===== src/rtl/uart_apb_pkg.sv =====
// Shared types and constants for the UART APB sequencer.
//   seq_state_t   : APB master phase (IDLE -> SETUP -> ACCESS -> IDLE)
//   UART_OFF_*    : register offsets of the UART APB slave
//   rr_pick()     : 2-way round-robin winner for a request vector and
//                   a priority pointer
package uart_apb_pkg;

  typedef enum logic [1:0] {
    IDLE   = 2'd0,
    SETUP  = 2'd1,
    ACCESS = 2'd2
  } seq_state_t;

  localparam logic [7:0] UART_OFF_CTRL  = 8'h00;
  localparam logic [7:0] UART_OFF_STATE = 8'h04;
  localparam logic [7:0] UART_OFF_CD    = 8'h08;
  localparam logic [7:0] UART_OFF_DATA  = 8'h0C;

  // Winner id: the only requester when just one is pending, otherwise the
  // one the pointer favours. Returns 0 when nothing is requested.
  function automatic logic rr_pick(input logic [1:0] req, input logic ptr);
    logic id;
    case (req)
      2'b01:   id = 1'b0;
      2'b10:   id = 1'b1;
      2'b11:   id = ptr;
      default: id = 1'b0;
    endcase
    return id;
  endfunction

endpackage


===== src/rtl/uart_apb_sequencer_rr_arb2.sv =====
// rr_arb2: two-way round-robin arbiter.
//   clk, rst_n : clock, asynchronous active-low reset
//   req[1:0]   : pending requests (bit 0 = requester 0)
//   advance    : the current owner's transfer has finished
//   owner      : id of the requester whose transfer finished
//   grant[1:0] : one-hot winner (all zero when nothing requested)
//   gid        : index of the winner
module rr_arb2
  import uart_apb_pkg::*;
(
  input  logic       clk,
  input  logic       rst_n,
  input  logic [1:0] req,
  input  logic       advance,
  input  logic       owner,
  output logic [1:0] grant,
  output logic       gid
);

  // Pointer names the requester that wins a tie; 0 after reset.
  logic ptr_q;
  logic ptr_d;

  // After a completed transfer the other requester gets priority, so a
  // tie always goes to the one not granted last.
  assign ptr_d = advance ? ~owner : ptr_q;

  always_ff @(posedge clk or negedge rst_n) begin
    if (!rst_n) begin
      ptr_q <= 1'b0;
    end else begin
      ptr_q <= ptr_d;
    end
  end

  assign gid   = rr_pick(req, ptr_q);
  assign grant = (req == 2'b00) ? 2'b00 : (gid ? 2'b10 : 2'b01);

endmodule


===== src/rtl/uart_apb_sequencer.sv =====
// uart_apb_sequencer: APB master that shares one APB port between a
// configuration/status requester (r0) and a data-stream requester (r1).
//   PCLK, PRESETn          : clock, asynchronous active-low reset
//   rN_valid/ready         : request handshake (ready is a 1-cycle pulse)
//   rN_write/addr/wdata    : request fields, latched on ready
//   rN_rvalid/rdata/err    : completion pulse, captured PRDATA, timeout flag
//   transfer/PENABLE/...   : APB master outputs
//   PREADY/PRDATA          : APB slave response
//   busy                   : a transfer is in progress
//   grant_id               : requester owning the bus
module uart_apb_sequencer
  import uart_apb_pkg::*;
#(
  parameter int TIMEOUT_CYCLES = 65535,
  parameter int TO_W           = 16
) (
  input  logic        PCLK,
  input  logic        PRESETn,
  input  logic        r0_valid,
  output logic        r0_ready,
  input  logic        r0_write,
  input  logic [7:0]  r0_addr,
  input  logic [7:0]  r0_wdata,
  output logic        r0_rvalid,
  output logic [31:0] r0_rdata,
  output logic        r0_err,
  input  logic        r1_valid,
  output logic        r1_ready,
  input  logic        r1_write,
  input  logic [7:0]  r1_addr,
  input  logic [7:0]  r1_wdata,
  output logic        r1_rvalid,
  output logic [31:0] r1_rdata,
  output logic        r1_err,
  output logic        transfer,
  output logic        PENABLE,
  output logic        PWRITE,
  output logic [7:0]  PADDR,
  output logic [7:0]  PWDATA,
  input  logic        PREADY,
  input  logic [31:0] PRDATA,
  output logic        busy,
  output logic        grant_id
);

  localparam logic [TO_W-1:0] TO_LAST = TO_W'(TIMEOUT_CYCLES - 1);

  seq_state_t      state_q;
  logic            transfer_q;
  logic            penable_q;
  logic            pwrite_q;
  logic [7:0]      paddr_q;
  logic [7:0]      pwdata_q;
  logic            gid_q;
  logic            r0_ready_q;
  logic            r1_ready_q;
  logic            r0_rvalid_q;
  logic            r1_rvalid_q;
  logic [31:0]     r0_rdata_q;
  logic [31:0]     r1_rdata_q;
  logic            r0_err_q;
  logic            r1_err_q;
  logic [TO_W-1:0] cnt_q;
  logic [TO_W-1:0] cnt_d;

  logic [1:0]      arb_grant;
  logic            arb_gid;
  logic            timeout_hit;
  logic            done;

  assign cnt_d       = cnt_q + 1'b1;
  assign timeout_hit = (cnt_q == TO_LAST);
  // A transfer ends on PREADY or on the last permitted ACCESS cycle.
  assign done        = (state_q == ACCESS) && (PREADY || timeout_hit);

  rr_arb2 u_arb (
    .clk     (PCLK),
    .rst_n   (PRESETn),
    .req     ({r1_valid, r0_valid}),
    .advance (done),
    .owner   (gid_q),
    .grant   (arb_grant),
    .gid     (arb_gid)
  );

  always_ff @(posedge PCLK or negedge PRESETn) begin
    if (!PRESETn) begin
      state_q     <= IDLE;
      transfer_q  <= 1'b0;
      penable_q   <= 1'b0;
      pwrite_q    <= 1'b0;
      paddr_q     <= 8'h00;
      pwdata_q    <= 8'h00;
      gid_q       <= 1'b0;
      r0_ready_q  <= 1'b0;
      r1_ready_q  <= 1'b0;
      r0_rvalid_q <= 1'b0;
      r1_rvalid_q <= 1'b0;
      r0_rdata_q  <= 32'h0;
      r1_rdata_q  <= 32'h0;
      r0_err_q    <= 1'b0;
      r1_err_q    <= 1'b0;
      cnt_q       <= '0;
    end else begin
      // Handshake outputs are single-cycle pulses.
      r0_ready_q  <= 1'b0;
      r1_ready_q  <= 1'b0;
      r0_rvalid_q <= 1'b0;
      r1_rvalid_q <= 1'b0;

      case (state_q)
        IDLE: begin
          // PREADY is deliberately not looked at here: the slave repeats
          // it for one stale cycle after the previous transfer.
          if (arb_grant != 2'b00) begin
            pwrite_q   <= arb_gid ? r1_write : r0_write;
            paddr_q    <= arb_gid ? r1_addr  : r0_addr;
            pwdata_q   <= arb_gid ? r1_wdata : r0_wdata;
            gid_q      <= arb_gid;
            r0_ready_q <= arb_grant[0];
            r1_ready_q <= arb_grant[1];
            transfer_q <= 1'b1;
            penable_q  <= 1'b0;
            cnt_q      <= '0;
            state_q    <= SETUP;
          end
        end

        SETUP: begin
          penable_q <= 1'b1;
          state_q   <= ACCESS;
        end

        ACCESS: begin
          if (PREADY) begin
            // PREADY wins over a simultaneous timeout.
            if (gid_q) begin
              r1_rdata_q  <= PRDATA;
              r1_err_q    <= 1'b0;
              r1_rvalid_q <= 1'b1;
            end else begin
              r0_rdata_q  <= PRDATA;
              r0_err_q    <= 1'b0;
              r0_rvalid_q <= 1'b1;
            end
            transfer_q <= 1'b0;
            penable_q  <= 1'b0;
            cnt_q      <= '0;
            state_q    <= IDLE;
          end else if (timeout_hit) begin
            if (gid_q) begin
              r1_rdata_q  <= 32'h0;
              r1_err_q    <= 1'b1;
              r1_rvalid_q <= 1'b1;
            end else begin
              r0_rdata_q  <= 32'h0;
              r0_err_q    <= 1'b1;
              r0_rvalid_q <= 1'b1;
            end
            transfer_q <= 1'b0;
            penable_q  <= 1'b0;
            cnt_q      <= '0;
            state_q    <= IDLE;
          end else begin
            cnt_q <= cnt_d;
          end
        end

        default: begin
          transfer_q <= 1'b0;
          penable_q  <= 1'b0;
          state_q    <= IDLE;
        end
      endcase
    end
  end

  assign r0_ready  = r0_ready_q;
  assign r1_ready  = r1_ready_q;
  assign r0_rvalid = r0_rvalid_q;
  assign r1_rvalid = r1_rvalid_q;
  assign r0_rdata  = r0_rdata_q;
  assign r1_rdata  = r1_rdata_q;
  assign r0_err    = r0_err_q;
  assign r1_err    = r1_err_q;
  assign transfer  = transfer_q;
  assign PENABLE   = penable_q;
  assign PWRITE    = pwrite_q;
  assign PADDR     = paddr_q;
  assign PWDATA    = pwdata_q;
  assign busy      = (state_q != IDLE);
  assign grant_id  = gid_q;

endmodule


===== config.mk =====
export PLATFORM = ihp-sg13g2
export DESIGN_NAME = uart_apb_sequencer
export DESIGN_NICKNAME = d
export VERILOG_FILES = /design/src/rtl/uart_apb_pkg.sv /design/src/rtl/uart_apb_sequencer_rr_arb2.sv /design/src/rtl/uart_apb_sequencer.sv
export SDC_FILE = /design/constraint.sdc
export NUM_CORES = 1
export LEC_CHECK = 0
export BUFFER_PORTS_ARGS = -buffer_cell sg13g2_buf_2
export CORE_UTILIZATION = 47
export DETAILED_ROUTE_END_ITERATION = 12
export GPL_TIMING_DRIVEN = 0
export HOLD_SLACK_MARGIN = 0.15
export PLACE_DENSITY = 0.78
export SLEW_MARGIN = 20
export SYNTH_ARGS = -nofsm -noshare
export SYNTH_HDL_FRONTEND = slang
export SYNTH_SLANG_ARGS = --single-unit
export TNS_END_PERCENT = 5

===== constraint.sdc =====
create_clock -name PCLK -period 1.3 [get_ports PCLK]
set_input_delay 0.26 -clock PCLK [delete_from_list [all_inputs] [get_ports PCLK]]
set_output_delay 0.26 -clock PCLK [all_outputs]
set_load 0.02 [all_outputs]

==> results by group, run 1 <==
Min path
  • Hold crit path type: input port to register
  • Worst hold start: PREADY

Cells and area
  • Final Cell Area: about 0.013 mm²
  • Non-filler cells in the finished layout: ~780
  • Synth-to-Final Area Change: 45.3%
  • Final nets: 848
  • Share of cells above drive strength 1: 0.313
  • Antenna diode count: 0

Yosys
  • Yosys top cell area share: 0.613
  • Top cells by area, synth: dfrbpq_1 61%, o21ai_1 5.7%, a21o_1 4.9%
  • Syn Inst Count: 461
  • Register area share after synthesis: 0.613
  • Area leader, netlist: dfrbpq_1
  • Synth unique cells: 27
  • Mapped cell area: between 0.008 and 0.009 mm²
  • Mean Syn Cell Area: ~19 µm²
  • Yosys warns: 1
  • Syn Nets: ~530
  • Yosys reg bits: 108

Clocking
  • CTS Buf Count: 17
  • CTS root buffer: buf_4
  • Clock Latency Late Sink: 0.34 ns
  • H-Tree Depth: 4
  • Clk pin slew, worst setup/hold paths: roughly 0.040 ns
  • Sink Count: roughly 110
  • TritonCTS clock tree: done
  • CTS max path bufs: 2

STA
  • Slew Limit Fails: 0
  • Final worst-path setup slack: -0.0342 ns
  • Fin. Hold Viols: 0
  • Final Hold Slack: approximately 0.24 ns
  • Final number of setup-violating endpoints: 23
  • Slew margin rel.: 0.903
  • RSZ-0062 raised after global routing: true
  • Clock skew: 0.00646 ns
  • Max Fclk: 750 MHz
  • Final period utilization: 1.03
  • Pins over their fanout limit: 1
  • Post-layout minimum cycle time: approximately 1.3 ns
  • Worst slew pin tran: roughly 0.24 ns

Critical path
  • Slowest cell on crit path: and4_2
  • Worst Path Buf+Inv: 3
  • Top cell family by delay on the critical path: simple AND/OR/NAND/NOR gates
  • Critical path startpoint category: register
  • Worst Setup Path Type: register to register
  • Cell mode on critical path: buf_8
  • Required @ worst endpoint: 1.52 ns
  • Crit. End Element: register
  • Crit path launch: cnt_q[14]
  • Reg2Reg Launch Point: cnt_q[14]
  • Crit path DAT: ~1.6 ns
  • Crit path cell chain: and4_1, and4_2, a21oi_2, or3_1, buf_8, buf_8, buf_16, a21o_1
  • Max incr delay on CP: 0.21 ns
  • Crit Path Max Fanout: 8

Placement
  • Placed cell area: about 0.010 mm²
  • Pre-CTS setup slack: -0.415 ns
  • Port buffer count: roughly 160
  • Placed cell count: between 600 and 700
  • GP Congestion: 0.603
  • Post-DP HPWL: between 15 and 20 mm

Route
  • Initial DRC Count: approximately 290
  • First-pass DRT Iterations: 4
  • DR vias/cell: ~6.0
  • Routed WL: 22.9 mm
  • Residual DRC: 0
  • DRT antenna net count: 0
  • Via count: 4695
  • WL per Instance: between 20 and 30 µm

Global routing
  • First-pass GRT wire length: 34.3 mm
  • Vias in the first global route: roughly 4700
  • Initial antenna violation count: 0
  • GRT Util Overall: 0.105
  • Largest net degree at the start of global routing: 17
  • GRT overflow: 0

Die
  • Top Ports: around 160
  • Die X: between 150 and 200 µm
  • Cell Rows: 35
  • Core box area: between 0.015 and 0.02 mm²
  • Tapcells: 0
  • Die height: 171 µm
  • Starting density of the core: 0.484
  • Die area: around 0.029 mm²

Job
  • Max-cap violations: 0

Power
  • Sequential power share: 0.535
  • Total power: 12.9 mW
  • Clock share of power: 0.133
  • Sw frac: 0.286
  • Peak supply drop: approximately 16 mV
  • Leakage: around 450 nW
  • Internal power: slightly above 9 mW
  • Part of the power in combinational logic: 0.332
  • Pwr per Cell Area: 1030 mW/mm²
  • Net load switching power: around 3.7 mW

Status
  • Outcome: finished with violations
  • Failing checks: max-fanout violations, negative setup slack
==> metrics by stage <==
| step | util | setup TNS, ns |
|---|---|---|
| floorplan | - | 0 |
| global placement | 0.566 | -57.65 |
| detailed placement | 0.585 | -20.87 |
| CTS | 0.681 | -0.766 |
| global route | 0.703 | -2.00 |
| finish | 0.703 | -0.497 |
==> per-layer routing <==
metal,wire [µm],global-route usage
Metal5,29,0
Metal3,9390,0.152
Metal4,1260,0.00313
Metal2,12200,0.278
==> layout by cell type (no fill, tap or decap), types with 2 or more instances in the layout <==
master	count
and3_1	32
a22oi_1	21
dfrbpq_2	13
a21oi_2	2
a21o_1	33
nor2b_1	2
nor3_1	10
buf_8	32
dfrbpq_1	95
buf_2	170
buf_16	3
nand3_1	42
nand2b_1	5
nor3_2	5
a21oi_1	11
nand4_1	7
xor2_1	7
and2_1	7
nor2_2	4
o21ai_1	54
dlygate4sd3_1	66
buf_4	10
inv_1	64
nand2_1	10
nor2_1	5
inv_2	2
buf_1	61
==> worst paths after layout <==
check	slack (ns)	endpoint	cells after the start
max	-0.03	r0_rdata[29]	8
min	0.24	state_q[1]	5
min reg2reg	0.29	r1_err	2
max in group asynchronous	0.32	PWDATA[6]	5
min in group asynchronous	0.39	r1_rdata[18]	3
max reg2reg	-0.03	r0_rdata[29]	8
==> worst register-to-register path, stage delays in order (launching register included) <==
cell      delay (ns)
dfrbpq_2        0.19
and4_1          0.18
and4_2          0.21
a21oi_2         0.10
or3_1           0.18
buf_8           0.09
buf_8           0.08
buf_16          0.08
a21o_1          0.12
==> cell families (layout without fill, tap and decap cells) <==
family / after synthesis / count (layout) / synth area share
XOR/XNOR: 8 / 8 / 0.0134
AO/OA/AOI/OAI: 121 / 121 / 0.146
flip-flops: 108 / 108 / 0.613
AND/OR/NAND/NOR: 134 / 134 / 0.157
buffers and inverters: 90 / 408 / 0.0712
==> power groups by stage <==
stage	sequential, mW	combinational (mW)	clock (mW)
after floorplan	7.51	1.34	0
after global placement	6.88	3.53	0
after detailed placement	6.91	3.77	0
after CTS	6.89	4.03	1.74
after global routing	6.99	4.62	1.86
final	6.89	4.28	1.71
==> state kept, by name (all words and copies together), names as in the netlist <==
register,cells
PADDR,8
r1_ready,1
r0_ready,1
r0_err,1
u_arb.ptr_q,1
r1_rvalid,1
r1_err,1
PWDATA,8
transfer,1
PWRITE,1
cnt_q,16
state_q,2
r0_rdata,32
r0_rvalid,1
grant_id,1
r1_rdata,32
==> what timing repair did <==
| item | in CTS | in global routing |
|---|---|---|
| resized for setup | 42 | 44 |
| setup buffers | 8 | 14 |
| endpoints found under the hold margin | 56 | 1 |
| pin swaps | 7 | 12 |
| hold buffers | 65 | 1 |
| setup endpoints to repair | 92 | 84 |
==> synth_stat cells <==
master,number
nor4_2,1
nand2b_1,5
a21oi_1,12
a21o_1,33
xnor2_1,1
inv_1,62
or3_1,1
dfrbpq_1,108
a22oi_1,21
a21oi_2,1
nand3_1,42
and2_1,7
nand4_1,7
nor3_2,2
buf_2,2
nor2_1,8
nor3_1,13
buf_4,3
xor2_1,7
nor2b_1,3
o21ai_1,54
nor2_2,1
and4_1,2
nand2_1,10
buf_1,20
buf_8,3
and3_1,32
==> final cells by class <==
cell class | instances | area [µm²]
flip-flops and latches | 108 | 5310
fillers | 758 | 5290
repair buffers | 297 | 3330
multi-input cells | 263 | 2780
clock buffers | 17 | 392
plain buffers | 28 | 372
inverters | 62 | 341
clock inverters | 4 | 21.8
Note: power is estimated with default switching activity, not from simulation.
==> run 2: changes to the inputs <==
--- a/config.mk
+++ b/config.mk
@@ -6,11 +6,12 @@
 export NUM_CORES = 1
 export LEC_CHECK = 0
 export BUFFER_PORTS_ARGS = -buffer_cell sg13g2_buf_2
-export CORE_UTILIZATION = 47
+export CORE_UTILIZATION = 52
+export CTS_CLUSTER_SIZE = 8
 export DETAILED_ROUTE_END_ITERATION = 12
 export GPL_TIMING_DRIVEN = 0
 export HOLD_SLACK_MARGIN = 0.15
-export PLACE_DENSITY = 0.78
+export PLACE_DENSITY = 0.85
 export SLEW_MARGIN = 20
 export SYNTH_ARGS = -nofsm -noshare
 export SYNTH_HDL_FRONTEND = slang
==> constraint.sdc (replaced) <==
create_clock -name PCLK -period 1.34 [get_ports PCLK]
set_input_delay 0.268 -clock PCLK [delete_from_list [all_inputs] [get_ports PCLK]]
set_output_delay 0.268 -clock PCLK [all_outputs]
set_load 0.02 [all_outputs]
==> run 2 against run 1 <==
Net effect: the flow still finishes with violations (max-fanout violations, negative setup slack); die area is 7.7% lower; total power fell by 3.2%; sequential cell count stayed put; critical path depth unchanged; final cell count shrank 0.39%; count of clock-buffer cells in the layout unchanged; clock power decreased by 3%.
==> results by group, run 2 (synthesis gave the netlist of run 1 again) <==
Route
  • WL per Instance: 30.9 µm (was 29.3 µm)
  • Residual DRC: 0 (unchanged)
  • DR vias/cell: 6.31 (was 6.03)
  • Initial DRC Count: 379 (was 288)
  • Routed WL: 24.0 mm (was 22.9 mm)
  • DRT antenna net count: 0 (unchanged)
  • First-pass DRT Iterations: 5 (was 4)
  • Via count: 4895 (was 4695)

Critical path
  • Cell mode on critical path: buf_4 (was buf_8)
  • Top cell family by delay on the critical path: simple AND/OR/NAND/NOR gates (unchanged)
  • Crit path DAT: 1.58 ns (was 1.55 ns)
  • Max incr delay on CP: 0.20 ns (was 0.21 ns)
  • Critical path startpoint category: register (unchanged)
  • Slowest cell on crit path: dfrbpq_2 (was and4_2)
  • Reg2reg path depth: 8 (unchanged)
  • Required @ worst endpoint: 1.56 ns (was 1.52 ns)
  • R2R Path End: r0_rdata[28] (was r0_rdata[29])
  • Flop2flop setup slack: -0.01 ns (was -0.03 ns)
  • Crit Path Max Fanout: 8 (unchanged)
  • Reg2Reg Launch Point: cnt_q[12] (was cnt_q[14])
  • Worst Setup Path Type: register to register (unchanged)
  • Crit path cell chain: and4_1, and4_1, a21oi_2, or3_1, buf_4, buf_4, buf_4, a21o_1 (was and4_1, and4_2, a21oi_2, or3_1, buf_8, buf_8, buf_16, a21o_1)
  • Worst Path Buf+Inv: 3 (unchanged)
  • Crit. End Element: register (unchanged)

Clocking
  • CTS max path bufs: 2 (unchanged)
  • H-Tree Depth: 4 (unchanged)
  • CTS Buf Count: 17 (unchanged)
  • Clock Latency Late Sink: 0.34 ns (about the same)
  • Clk pin slew, worst setup/hold paths: 0.04 ns (about the same)
  • CTS root buffer: buf_4 (unchanged)
  • TritonCTS clock tree: done (unchanged)
  • Sink Count: 108 (unchanged)

Die
  • Starting density of the core: 0.540 (was 0.484)
  • Die X: 164 µm (was 171 µm)
  • Top Ports: 162 (unchanged)
  • Cell Rows: 33 (was 35)
  • Die area: 0.0269 mm² (was 0.0291 mm²)
  • Tapcells: 0 (unchanged)
  • Die height: 164 µm (was 171 µm)
  • Core box area: 0.0160 mm² (was 0.0178 mm²)

STA
  • Final period utilization: 1.01 (was 1.03)
  • Slew Limit Fails: 0 (unchanged)
  • Final Hold Slack: 0.202 ns (was 0.243 ns)
  • Post-layout minimum cycle time: 1.35 ns (was 1.33 ns)
  • Max Fclk: 740 MHz (was 750 MHz)
  • TNS Setup: -0.0585 ns (was -0.497 ns)
  • Clock skew: 0.00511 ns (was 0.00646 ns)
  • Final number of setup-violating endpoints: 11 (was 23)
  • Worst slew pin tran: 0.263 ns (was 0.243 ns)
  • Fin. Hold Viols: 0 (unchanged)
  • Pins over their fanout limit: 1 (unchanged)
  • Final worst-path setup slack: -0.0119 ns (was -0.0342 ns)
  • Slew margin rel.: 0.895 (was 0.903)
  • RSZ-0062 raised after global routing: true (unchanged)

Cells and area
  • Synth-to-Final Area Change: 42.2% (was 45.3%)
  • Share of cells above drive strength 1: 0.296 (was 0.313)
  • Final cell utilization of the core: 0.768 (was 0.703)
  • Antenna diode count: 0 (unchanged)
  • Final Cell Area: 0.0123 mm² (was 0.0126 mm²)
  • Non-filler cells in the finished layout: 776 (was 779)
  • Commonest non-fill, non-tap cells in the layout: 172 x buf_2, 102 x dfrbpq_1, 65 x inv_1, 65 x dlygate4sd3_1, 63 x buf_1 (was 170 x buf_2, 95 x dfrbpq_1, 66 x dlygate4sd3_1)
  • Final nets: 845 (was 848)
  • Most common cell after layout, fill and taps aside: buf_2 (unchanged)

Global routing
  • Initial antenna violation count: 0 (unchanged)
  • Largest net degree at the start of global routing: 17 (unchanged)
  • GRT overflow: 0 (unchanged)
  • GRT Util Overall: 0.118 (was 0.105)
  • Vias in the first global route: 4836 (was 4743)
  • First-pass GRT wire length: 35.3 mm (was 34.3 mm)

Status
  • Failing checks: max-fanout violations, negative setup slack (unchanged)
  • Outcome: finished with violations (unchanged)

Power
  • Pwr per Cell Area: 1010 mW/mm² (was 1030 mW/mm²)
  • Leakage: 346 nW (was 446 nW)
  • Peak supply drop: 11.1 mV (was 16.4 mV)

Min path
  • Worst hold path cell count: 3 (was 5)
  • Worst hold start: r1_addr[6] (was PREADY)
  • Hold crit path type: input port to register (unchanged)
  • End point of the worst hold path: PADDR[6] (was state_q[1])

Placement
  • GP Congestion: 0.611 (was 0.603)
  • Port buffer count: 161 (unchanged)
  • Placed cell area: 0.0104 mm² (about the same)
  • Post-DP HPWL: 16.5 mm (was 16.4 mm)
  • Placed cell count: 668 (was 670)

Job
  • Max-cap violations: 0 (unchanged)
run 2: changes by cell type in the layout (fill, tap and decap cells not counted), moves of 2 or more:
cell / before / now
buf_8: 32 / 23
dfrbpq_1: 95 / 102
dfrbpq_2: 13 / 6
buf_4: 10 / 16
buf_16: 3 / 0
buf_1: 61 / 63
buf_2: 170 / 172
run 2: layout make-up:
class	count	area, µm²
clock buffer	17	392
fill	602	3700
timing repair buffer	294	3170
sequential	108	5300
clock inverter	4	21.8
inverter	62	339
buffer	28	292
multi-input combinational	263	2770
run 2: timing repair:
action | 4_1_cts | 5_1_grt
setup buffers | 10 | 12
gates resized for setup | 25 | 26
setup endpoints to repair | 88 | 75
gates cloned | 0 | 0
endpoints found under the hold margin | 52 | 0
hold buffers | 65 | 0
pin swaps | 8 | 9
run 2: per-stage QoR:
step,worst slack [ns],power (mW)
after floorplan,0.111,8.59
after detailed placement,-0.392,10.4
after CTS,-0.0104,12.2
final,-0.0119,12.5
after global routing,-0.0747,13.0
after global placement,-0.442,10.1
run 2: power by group:
| group | total [mW] | internal (mW) | switching (mW) |
|---|---|---|---|
| clock | 1.66 | 0.911 | 0.745 |
| combinational | 4.12 | 1.70 | 2.42 |
| sequential | 6.69 | 6.19 | 0.498 |
run 2: worst min-delay path: stages:
cell and delay [ns]:
buf_2 0.06, a22oi_1 0.09, o21ai_1 0.05
run 2: worst max path at each step:
stage                   start            to  slack [ns]  cells past startpoint
floorplan           cnt_q[13]  r0_rdata[23]        0.11                      7
global placement      PRESETn   r1_rdata[6]       -0.44                      1
detailed placement   cnt_q[3]   r1_rdata[1]       -0.39                      7
CTS                  cnt_q[5]     cnt_q[15]       -0.01                      6
global route        cnt_q[12]  r0_rdata[30]       -0.07                      8
finish              cnt_q[12]  r0_rdata[28]       -0.01                      8
run 2: metal layers:
layer | wire [µm] | track usage | vias up
Metal2 | 12400 | 0.307 | 2335
Metal1 | - | - | 2310
Metal5 | 33 | 0 | -
Metal4 | 1760 | 0.0131 | 2
Metal3 | 9820 | 0.169 | 248
==> run 3: changes to the inputs <==
--- a/config.mk
+++ b/config.mk
@@ -6,7 +6,9 @@
 export NUM_CORES = 1
 export LEC_CHECK = 0
 export BUFFER_PORTS_ARGS = -buffer_cell sg13g2_buf_2
-export CORE_UTILIZATION = 52
+export CELL_PAD_IN_SITES_DETAIL_PLACEMENT = 0
+export CELL_PAD_IN_SITES_GLOBAL_PLACEMENT = 1
+export CORE_UTILIZATION = 41
 export CTS_CLUSTER_SIZE = 8
 export DETAILED_ROUTE_END_ITERATION = 12
 export GPL_TIMING_DRIVEN = 0
==> run 3 against run 2 <==
Net effect: worst hold slack worse by 0.038 ns; combinational power is 3% lower; largest cell class unchanged; largest power group unchanged; clock power is 63% higher; highest routed layer unchanged; via count is 8.8% lower; total power is 7.5% higher; routed wire length is 7.9% lower; critical endpoint is now r0_rdata[23]; global-route usage is 2.7 points lower; the run ends with max-fanout violations unresolved; count of clock-buffer cells in the layout stayed put; non-clock buffer count is 40 lower.
==> results by group, run 3 (synthesis gave the netlist of run 1 again) <==
Die
  • Top Ports: 162 (unchanged)
  • Die height: 180 µm (was 164 µm)
  • Die area: 0.0325 mm² (was 0.0269 mm²)
  • Die X: 180 µm (was 164 µm)
  • Tapcells: 0 (unchanged)
  • Cell Rows: 38 (was 33)
  • Core box area: 0.0208 mm² (was 0.0160 mm²)
  • Starting density of the core: 0.416 (was 0.540)

Cells and area
  • Commonest non-fill, non-tap cells in the layout: 172 x buf_2, 101 x dfrbpq_1, 65 x inv_1 (was 172 x buf_2, 102 x dfrbpq_1, 65 x inv_1, 65 x dlygate4sd3_1, 63 x buf_1)
  • Final Cell Area: 0.0121 mm² (was 0.0123 mm²)
  • Final nets: 805 (was 845)
  • Fill count: 1062 (was 602)
  • Synth-to-Final Area Change: 40.4% (was 42.2%)
  • FF+latch area: 0.00530 mm² (about the same)
  • Multi-input logic area: 0.00276 mm² (was 0.00277 mm²)
  • Antenna diode count: 0 (unchanged)
  • Share of cells above drive strength 1: 0.313 (was 0.296)
  • Final cell utilization of the core: 0.585 (was 0.768)
  • Most common cell after layout, fill and taps aside: buf_2 (unchanged)

Global routing
  • GRT Util Overall: 0.0913 (was 0.118)
  • Initial antenna violation count: 0 (unchanged)
  • Largest net degree at the start of global routing: 17 (unchanged)
  • Vias in the first global route: 4718 (was 4836)
  • First-pass GRT wire length: 33.9 mm (was 35.3 mm)
  • GRT overflow: 0 (unchanged)

Route
  • WL per Instance: 30.0 µm (was 30.9 µm)
  • Initial DRC Count: 253 (was 379)
  • WL Metal3: 10.4 mm (was 9.82 mm)
  • Uppermost layer routed: Metal5 (unchanged)
  • Via count: 4463 (was 4895)
  • Wire length on Metal2: 11.1 mm (was 12.4 mm)
  • Wire length on Metal4: 606 µm (was 1.76 mm)
  • Residual DRC: 0 (unchanged)
  • DR vias/cell: 6.06 (was 6.31)
  • DRT antenna net count: 0 (unchanged)
  • Routed WL: 22.1 mm (was 24.0 mm)
  • First-pass DRT Iterations: 4 (was 5)

Power
  • Peak supply drop: 10.6 mV (was 11.1 mV)
  • Leakage: 639 nW (was 346 nW)
  • Total power: 13.4 mW (was 12.5 mW)
  • Pwr per Cell Area: 1100 mW/mm² (was 1010 mW/mm²)

STA
  • Post-layout minimum cycle time: 1.31 ns (was 1.35 ns)
  • RSZ-0062 raised after global routing: true (unchanged)
  • Clock skew: 0.00667 ns (was 0.00511 ns)
  • Fin. Hold Viols: 0 (unchanged)
  • Final Hold Slack: 0.163 ns (was 0.202 ns)
  • Pins over their fanout limit: 1 (unchanged)
  • Worst slew pin tran: 0.255 ns (was 0.263 ns)
  • Slew Limit Fails: 0 (unchanged)
  • Final number of setup-violating endpoints: 0 (was 11)
  • TNS Setup: 0 ns (was -0.0585 ns)
  • Final period utilization: 0.974 (was 1.01)
  • Max Fclk: 766 MHz (was 740 MHz)
  • Slew margin rel.: 0.898 (was 0.895)

Clocking
  • Clk pin slew, worst setup/hold paths: 0.03 ns (was 0.04 ns)
  • CTS max path bufs: 2 (unchanged)
  • Sink Count: 108 (unchanged)
  • Clock Latency Late Sink: 0.30 ns (was 0.34 ns)
  • TritonCTS clock tree: done (unchanged)
  • CTS root buffer: buf_8 (was buf_4)
  • CTS Buf Count: 17 (unchanged)
  • H-Tree Depth: 4 (unchanged)

Placement
  • Post-DP HPWL: 17.0 mm (was 16.5 mm)
  • Port buffer count: 161 (unchanged)
  • Placed cell area: 0.0104 mm² (about the same)
  • GP Congestion: 0.613 (was 0.611)

Min path
  • Worst hold path cell count: 3 (unchanged)
  • End point of the worst hold path: r1_rdata[24] (was PADDR[6])
  • Hold crit path type: input port to register (unchanged)
  • Worst hold start: PRDATA[24] (was r1_addr[6])

Status
  • Failing checks: max-fanout violations (was max-fanout violations, negative setup slack)
  • Outcome: finished with violations (unchanged)

Critical path
  • Crit path DAT: 1.48 ns (was 1.58 ns)
  • Crit path cell chain: nor2b_2, and2_1, buf_1, buf_2, buf_4, buf_4, buf_8, and3_1, a21o_1 (was and4_1, and4_1, a21oi_2, or3_1, buf_4, buf_4, buf_4, a21o_1)
  • Slowest cell on crit path: dfrbpq_2 (unchanged)
  • Flop2flop setup slack: 0.03 ns (was -0.01 ns)
  • Required @ worst endpoint: 1.52 ns (was 1.56 ns)
  • Crit. End Element: register (unchanged)
  • Top cell family by delay on the critical path: buffers and inverters (was simple AND/OR/NAND/NOR gates)
  • R2R Path End: r0_rdata[23] (was r0_rdata[28])
  • Worst Setup Path Type: register to register (unchanged)
  • Cell mode on critical path: buf_4 (unchanged)
  • Worst Path Buf+Inv: 5 (was 3)
  • Reg2reg path depth: 9 (was 8)
  • Critical path startpoint category: register (unchanged)
  • Reg2Reg Launch Point: state_q[1] (was cnt_q[12])
  • Max incr delay on CP: 0.23 ns (was 0.20 ns)
  • Crit Path Max Fanout: 8 (unchanged)

Job
  • Max-cap violations: 0 (unchanged)
## run 3: cell count changes in the layout (fill, tap and decap cells not counted)
cell,before,now
nor3_2,4,3
buf_1,63,58
buf_8,23,16
dfrbpq_1,102,101
buf_4,16,6
dfrbpq_2,6,7
buf_16,0,17
nor3_1,11,12
dlygate4sd3_1,65,30
## run 3: worst max-delay path by stage
stage,endpoint,startpoint,depth (start not counted)
final,r0_rdata[23],state_q[1],9
after global routing,r1_rdata[21],state_q[1],9
after CTS,cnt_q[15],cnt_q[5],6
after detailed placement,r1_rdata[16],cnt_q[3],7
after global placement,r1_rdata[1],PRESETn,1
after floorplan,r0_rdata[23],cnt_q[13],7
## run 3: cell type report
type	count	area share
sequential	108	0.437
multi-input combinational	263	0.227
timing repair buffer	254	0.217
clock buffer	17	0.0618
inverter	62	0.0280
buffer	28	0.0266
clock inverter	4	0.00179
## run 3: repair_timing
action                                 4_1_cts  5_1_grt
endpoints found under the hold margin       30        0
setup endpoints to repair                   82       72
pin swaps                                    7        8
resized for setup                           33       31
setup buffers                                9        6
hold buffers                                30        0
## run 3: where the power goes
group          switching [mW]  internal [mW]
Clock                   0.907           1.79
Combinational            2.33           1.68
Sequential              0.487           6.20
## run 3: through the flow
stage	worst slack [ns]	instances
CTS	-0.0200	730
global placement	-0.510	622
floorplan	0.111	461
global route	-0.0417	736
finish	0.0349	736
detailed placement	-0.341	670
## run 3: routing by layer
metal	GRT usage	up-vias
Metal5	0	-
Metal4	0.000549	4
Metal3	0.148	126
Metal2	0.225	2111
Metal1	-	2222
## run 3: worst min-delay path, cell delays in order
cell     delay (ns)
buf_2          0.07
nand3_1        0.04
o21ai_1        0.04
